**src/rtl/dpram_port_arbiter.sv**
```systemverilog
`default_nettype none
// ============================================================================
// dpram_port_arbiter
// Clears a dual-port RAM after reset, then arbitrates two clients onto it.
// Revision: 1.0
// ============================================================================
module dpram_port_arbiter #(
    parameter int              AW       = 4,
    parameter int              DW       = 8,
    parameter logic [DW-1:0]   INIT_VAL = '0
) (
    input  logic               clk,
    input  logic               rst,

    input  logic               a_req_valid,
    output logic               a_req_ready,
    input  logic               a_req_we,
    input  logic [AW-1:0]      a_req_addr,
    input  logic [DW-1:0]      a_req_wdata,
    output logic               a_rsp_valid,
    output logic [DW-1:0]      a_rsp_rdata,

    input  logic               b_req_valid,
    output logic               b_req_ready,
    input  logic               b_req_we,
    input  logic [AW-1:0]      b_req_addr,
    input  logic [DW-1:0]      b_req_wdata,
    output logic               b_rsp_valid,
    output logic [DW-1:0]      b_rsp_rdata,

    output logic [AW-1:0]      ram_addr_a,
    output logic [DW-1:0]      ram_din_a,
    output logic               ram_we_a,
    output logic [AW-1:0]      ram_addr_b,
    output logic [DW-1:0]      ram_din_b,
    output logic               ram_we_b,
    input  logic [DW-1:0]      ram_dout_a,
    input  logic [DW-1:0]      ram_dout_b,

    output logic               init_done,
    output logic [15:0]        collision_cnt
);

    localparam int              IW        = AW - 1;
    localparam logic [IW-1:0]   INIT_LAST = '1;
    localparam logic [0:0]      ST_INIT   = 1'b0;
    localparam logic [0:0]      ST_RUN    = 1'b1;

    logic [0:0]     state_q,     state_d;
    logic [IW-1:0]  init_cnt_q,  init_cnt_d;
    logic           prio_b_q,    prio_b_d;
    logic [15:0]    coll_q,      coll_d;
    logic           a_rsp_q,     a_rsp_d;
    logic           a_rd_q,      a_rd_d;
    logic           b_rsp_q,     b_rsp_d;
    logic           b_rd_q,      b_rd_d;

    logic           w_run;
    logic           w_conflict;
    logic           w_a_acc;
    logic           w_b_acc;

    assign w_run      = (state_q == ST_RUN) && !rst;
    assign w_conflict = a_req_valid && b_req_valid && (a_req_addr == b_req_addr)
                        && (a_req_we || b_req_we);
    assign w_a_acc    = a_req_valid && a_req_ready;
    assign w_b_acc    = b_req_valid && b_req_ready;

    // State register
    always_ff @(posedge clk) begin
        if (rst) begin
            state_q    <= ST_INIT;
            init_cnt_q <= '0;
            prio_b_q   <= 1'b0;
            coll_q     <= '0;
            a_rsp_q    <= 1'b0;
            a_rd_q     <= 1'b0;
            b_rsp_q    <= 1'b0;
            b_rd_q     <= 1'b0;
        end else begin
            state_q    <= state_d;
            init_cnt_q <= init_cnt_d;
            prio_b_q   <= prio_b_d;
            coll_q     <= coll_d;
            a_rsp_q    <= a_rsp_d;
            a_rd_q     <= a_rd_d;
            b_rsp_q    <= b_rsp_d;
            b_rd_q     <= b_rd_d;
        end
    end

    // Next-state logic
    always_comb begin
        state_d    = state_q;
        init_cnt_d = init_cnt_q;
        prio_b_d   = prio_b_q;
        coll_d     = coll_q;
        a_rsp_d    = w_a_acc;
        a_rd_d     = w_a_acc && !a_req_we;
        b_rsp_d    = w_b_acc;
        b_rd_d     = w_b_acc && !b_req_we;
        case (state_q)
            ST_INIT: begin
                init_cnt_d = init_cnt_q + 1'b1;
                if (init_cnt_q == INIT_LAST) begin
                    state_d = ST_RUN;
                end
            end
            default: begin
                // The loser of a conflict owns priority for the next one
                if (w_conflict) begin
                    prio_b_d = !prio_b_q;
                    if (coll_q != 16'hFFFF) begin
                        coll_d = coll_q + 16'd1;
                    end
                end
            end
        endcase
    end

    // Output logic
    always_comb begin
        a_req_ready = w_run && (!w_conflict || !prio_b_q);
        b_req_ready = w_run && (!w_conflict ||  prio_b_q);
        ram_addr_a  = '0;
        ram_din_a   = '0;
        ram_we_a    = 1'b0;
        ram_addr_b  = '0;
        ram_din_b   = '0;
        ram_we_b    = 1'b0;
        if (!rst) begin
            if (state_q == ST_INIT) begin
                ram_addr_a = {init_cnt_q, 1'b0};
                ram_addr_b = {init_cnt_q, 1'b1};
                ram_din_a  = INIT_VAL;
                ram_din_b  = INIT_VAL;
                ram_we_a   = 1'b1;
                ram_we_b   = 1'b1;
            end else begin
                ram_addr_a = a_req_addr;
                ram_din_a  = a_req_wdata;
                ram_we_a   = w_a_acc && a_req_we;
                ram_addr_b = b_req_addr;
                ram_din_b  = b_req_wdata;
                ram_we_b   = w_b_acc && b_req_we;
            end
        end
    end

    assign a_rsp_valid   = a_rsp_q;
    assign b_rsp_valid   = b_rsp_q;
    assign a_rsp_rdata   = a_rd_q ? ram_dout_a : '0;
    assign b_rsp_rdata   = b_rd_q ? ram_dout_b : '0;
    assign init_done     = (state_q == ST_RUN);
    assign collision_cnt = coll_q;

endmodule
`default_nettype wire

```
**config.mk**
```make
export PLATFORM = asap7
export DESIGN_NAME = dpram_port_arbiter
export DESIGN_NICKNAME = d
export VERILOG_FILES = /design/src/rtl/dpram_port_arbiter.sv
export SDC_FILE = /design/constraint.sdc
export NUM_CORES = 1
export LEC_CHECK = 0
export ABC_AREA = 1
export BUFFER_PORTS_ARGS = -buffer_cell BUFx4_ASAP7_75t_R
export CORE_ASPECT_RATIO = 0.6
export CORE_MARGIN = 3
export CORE_UTILIZATION = 50
export CORNER = TC
export DETAILED_ROUTE_END_ITERATION = 8
export HOLD_SLACK_MARGIN = 3.0
export MAX_ROUTING_LAYER = M5
export PLACE_DENSITY = 0.85
export SYNTH_ARGS = -nofsm -noshare
export SYNTH_HDL_FRONTEND = slang
export SYNTH_SLANG_ARGS = --single-unit
```
**constraint.sdc**
```tcl
# times in ps, capacitances in fF
create_clock -name clk -period 500 [get_ports clk]
set_input_delay 50 -clock clk [delete_from_list [all_inputs] [get_ports clk]]
set_output_delay 50 -clock clk [all_outputs]
set_load 1 [all_outputs]
```
Word-level counts from Yosys, hierarchy flattened
Index checks and enable logic that the tools add are counted.

Register bits: 25.

Add/subtract/negate cells: 2. Equal/unequal tests: 3. Mux-type cells: 16. Reduce and logical (&&, ||, !) cells: 22.

Operators with widths (count): 8-bit two-way mux (6); 16-bit by 1-bit adder with 16-bit output, second input constant (1); 4-bit two-way mux (4); 16-bit inequality test, second input constant (1); 1-bit logical AND (12); 1-bit two-way mux (6); 1-bit logical NOT (5); 4-bit == test (1); 3-bit by 1-bit adder with 3-bit output, second input constant (1); 3-bit == test, second input constant (1); 1-bit logical OR (3); 3-bit AND reduction (1); 2-bit AND reduction (1).

Depth between registers and ports, before layout
Word-level depth: 10. Mapped depth: 10. Mapped depth without buffers: 9.

Worst setup path after synthesis
No wires, ideal clock.

Path type: reg2reg. Start point: register coll_q[1] (netlist: collision_cnt[1]). End point: register coll_q[12] (netlist: collision_cnt[12]). Setup time: 21.5 ps. Arrival: 259.8 ps. Required time: 478.5 ps. Slack: 218.7 ps. Cell stages (with the launch flop): 10. Buffers on the path: 1. Clock period less this slack: 281.3 ps. Cells stage by stage: DFFHQNx1 NOR2x2 NAND2x2 NOR3x2 NAND3x2 NOR2x1 AOI21x1 BUFx6f NAND2x1 AOI21x1.

Word-level cells in the longest chain between the ends: 2.

RTL lines: from (decl) (RTL line 52) `logic [15:0] coll_q, coll_d;`; from (signal assigned) (RTL line 84) `coll_q <= coll_d;`; branches (longest 2 deep; another with 16-bit by 1-bit adder with 16-bit output).

Several ways; the timed one is not identified. A chain may end at the register's enable or synchronous reset.

Final worst setup path
Start point: register state_q (netlist: init_done). End point: output port ram_we_b.

Word-level cells in the longest chain between the ends: 6.

RTL lines: from (decl) (RTL line 49) `logic [0:0] state_q, state_d;`; from (signal assigned) (RTL line 81) `state_q <= state_d;`; 1-bit logical AND (RTL line 63) `assign w_run = (state_q == ST_RUN) && !rst;`; 1-bit logical AND (RTL line 124) `b_req_ready = w_run && (!w_conflict || prio_b_q);`; 1-bit logical AND (RTL line 67) `assign w_b_acc = b_req_valid && b_req_ready;`; 1-bit logical AND (RTL line 145) `ram_we_b = w_b_acc && b_req_we;`; 1-bit two-way mux * (RTL line 132) `if (state_q == ST_INIT) begin`; 1-bit two-way mux * (RTL line 131) `if (!rst) begin`; to (decl) (RTL line 36) `output logic ram_we_b,`.

Mark *: on every way between the ends. The rest lies on a longest branch, timed or not.

==> results.py <==
metrics = {
    "placement": {
        "post_dp_cell_area_um2": 40.0,
        "dp_hpwl_um": 773,
        "place.gp.congestion": 0.557,
        "io_buffers": 108,
    },
    "yosys": {
        "synth_nets": 297,
        "yosysMostFrequentCell": "INVx1",
        "yosys.area.top_type": "DFFHQNx1",
        "syn_area_um2": 28.8,
        "synth.distinct_cells": 24,
        "yosysSeqAreaShare": 0.253,
        "postSynthCellCount": 251,
        "synth-seq-cells": 25,
        "synthFlopType": "DFFHQNx1",
        "yosysTopAreaCellShare": 0.253,
        "syn_area_per_cell_um2": 0.115,
        "yosys_warnings": 1,
        "synthTopCellsByCount": "INVx1, NOR2x1, NAND2x1",
        "synth_area_leaders": "DFFHQNx1, NOR2x1, NAND2x1",
        "ys_async_sr_fraction": 0,
    },
    "floorplanning": {
        "die_h_um": 11.9,
        "std_cell_rows": 20,
        "die_area_um2": 188,
        "die_w_um": 15.8,
        "start_util": 0.548,
        "core_um2": 52.5,
        "ios": 109,
    },
    "setup_path": {
        "cp_num_buf_inv": 4,
        "arrival_ps": 305,
        "cp_max_fo": 24,
        "critPathKind": "reg2out",
        "crit_chain": "NOR2x1 -> BUFx3 -> INVx1 -> AOI21x1 -> NAND2x1 -> INVx1 -> AO21x1 -> BUFx4",
        "crit_path_frequent_cell": "INVx1",
        "cp-end-kind": "output port",
        "cp.required_ps": 450,
        "crit_family": "buffers and inverters",
        "start_kind": "flop",
        "crit_path_top_delay_cell": "DFFHQNx1",
        "slowest_delay_ps": 74,
    },
    "clock_tree": {
        "clockBufferDepth": 2,
        "htreeDepth": 1,
        "cts_sinks": 25,
        "ctsResizeCount": 0,
        "cts_tree": "done",
        "path_clk_slew_ps": 41,
        "clk_latency_ps": 50,
        "clockRootBuffer": "BUFx2",
        "cts_buffers": 3,
        "ctsHoldBuffers": 0,
        "cts_setup_buffers": 0,
    },
    "routing": {
        "avgViaCountPerCell": 5.89,
        "via_count": 2314,
        "wl_m2_um": 284,
        "wl_per_cell_um": 2.19,
        "drt_iter0_markers": 43,
        "route.m3.wl_um": 365,
        "drt-pass1-iter-count": 3,
        "drc": 0,
        "wirelength_um": 862,
        "detail-route-antenna-nets": 0,
        "wl_m4_um": 97,
    },
    "timing": {
        "slew_headroom": 0.497,
        "hold_violations": 0,
        "fin_skew_ps": 4.52,
        "fin_crit_ps": 355,
        "tns_ps": 0,
        "drv_slew": 0,
        "setup_viol_count_final": 0,
        "worst_slew_pin_slew_ps": 161,
        "min_period_over_period": 0.711,
        "rsz0062_at_grt": "false",
        "max_clock_freq_mhz": 2810,
    },
    "finish": {
        "fillers": 293,
        "diodes": 0,
        "seqCellArea_um2": 7.29,
        "drive_gt1_frac": 0.476,
        "area_growth_pct": 40.1,
        "fin_area_um2": 40.3,
        "finalNetCount": 400,
        "multiInputGateArea_um2": 18.0,
        "final_util": 0.768,
    },
    "pwr": {
        "pwr_density_cell_nw_per_um2": 2660,
        "power_leakage_nw": 43.4,
        "p_sw_frac": 0.243,
        "vdd_drop_max_v": 0.00148,
        "p_seq_frac": 0.556,
        "combPwrFrac": 0.205,
        "p_sw_mw": 0.0260,
        "power.share.clock": 0.240,
        "intPower_mw": 0.0811,
    },
    "min_path": {
        "hold_path_class": "in2reg",
    },
    "global_route": {
        "grt_pass1_vias": 2182,
        "grt_max_degree": 25,
        "grtUsageTotal": 0.0711,
        "gr-total-overflow": 0,
        "grt_pass1_wl_mm": 1.26,
    },
    "job": {
        "maxCapViolCount": 0,
    },
    "outcome": {
        "outcome": "finished clean",
    },
}
==> layout make-up <==
| type | count | area share |
|---|---|---|
| Multi-Input combinational cell | 163 | 0.447 |
| Tap cell | 40 | 0.0289 |
| Clock buffer | 4 | 0.00724 |
| Timing Repair Buffer | 109 | 0.276 |
| Sequential cell | 25 | 0.181 |
| Inverter | 52 | 0.0601 |
==> flip-flops by register name (all words and copies together), names as in the netlist <==
signal,count
a_rsp_valid,1
a_rd_q,1
collision_cnt,16
b_rd_q,1
b_rsp_valid,1
prio_b_q,1
init_done,1
init_cnt_q,3
==> power by group through the flow <==
stage / clock, mW / combinational [mW] / sequential, mW
after floorplan: 0 / 0.00898 / 0.0623
after global placement: 0 / 0.0218 / 0.0623
after detailed placement: 0 / 0.0221 / 0.0623
after CTS: 0.0260 / 0.0221 / 0.0596
after global routing: 0.0278 / 0.0230 / 0.0596
final: 0.0257 / 0.0219 / 0.0596
==> per-layer routing <==
layer,global-route usage,part of all wire
M2,0.102,0.33
M3,0.108,0.42
M4,0.0290,0.11
M5,0.0297,0.13
M6,-,0
M7,-,0
==> logic make-up (layout without fill, tap and decap cells) <==
family	Yosys count	in the layout	share of synthesized area
buffers and inverters	63	165	0.120
AO/OA/AOI/OAI	42	42	0.165
XOR/XNOR	12	12	0.0674
flip-flops	25	25	0.253
AND/OR/NAND/NOR	109	109	0.394
==> placed cells by master (no fill, tap or decap), types with 2 or more instances in the layout <==
master and n:
XNOR2x2 3, INVx1 42, AOI21x1 16, OAI21x1 9, AND3x1 5, BUFx2 4, AO21x1 6, NOR3x2 3
NOR2x2 3, INVx2 10, NAND2x1 32, NAND3x2 2, BUFx4 108, OA21x2 5, XOR2x2 8, NOR2x1 37
AO22x1 6, NAND2x2 3, DFFHQNx1 25, NAND3x1 5, AND2x2 18
==> final timing paths <==
| check | startpoint | end | slack, ps | cells after the start |
|---|---|---|---|---|
| setup / recovery | init_done | ram_we_b | 145 | 8 |
| hold / removal | b_req_we | b_rd_q | 11 | 2 |
| setup reg to reg | collision_cnt[0] | collision_cnt[0] | 165 | 8 |
| hold reg to reg | collision_cnt[15] | collision_cnt[15] | 57 | 1 |
==> through the flow <==
step                hold slack (ps)  power (mW)  std cells  setup WS, ps
floorplan                      47.4      0.0713        251           219
global placement               57.9      0.0841        389           170
detailed placement             57.9      0.0844        389           164
CTS                            10.1       0.108        393           144
global route                   8.72       0.110        393           127
finish                         11.3       0.107        393           145
(Power assumes the default switching activity.)
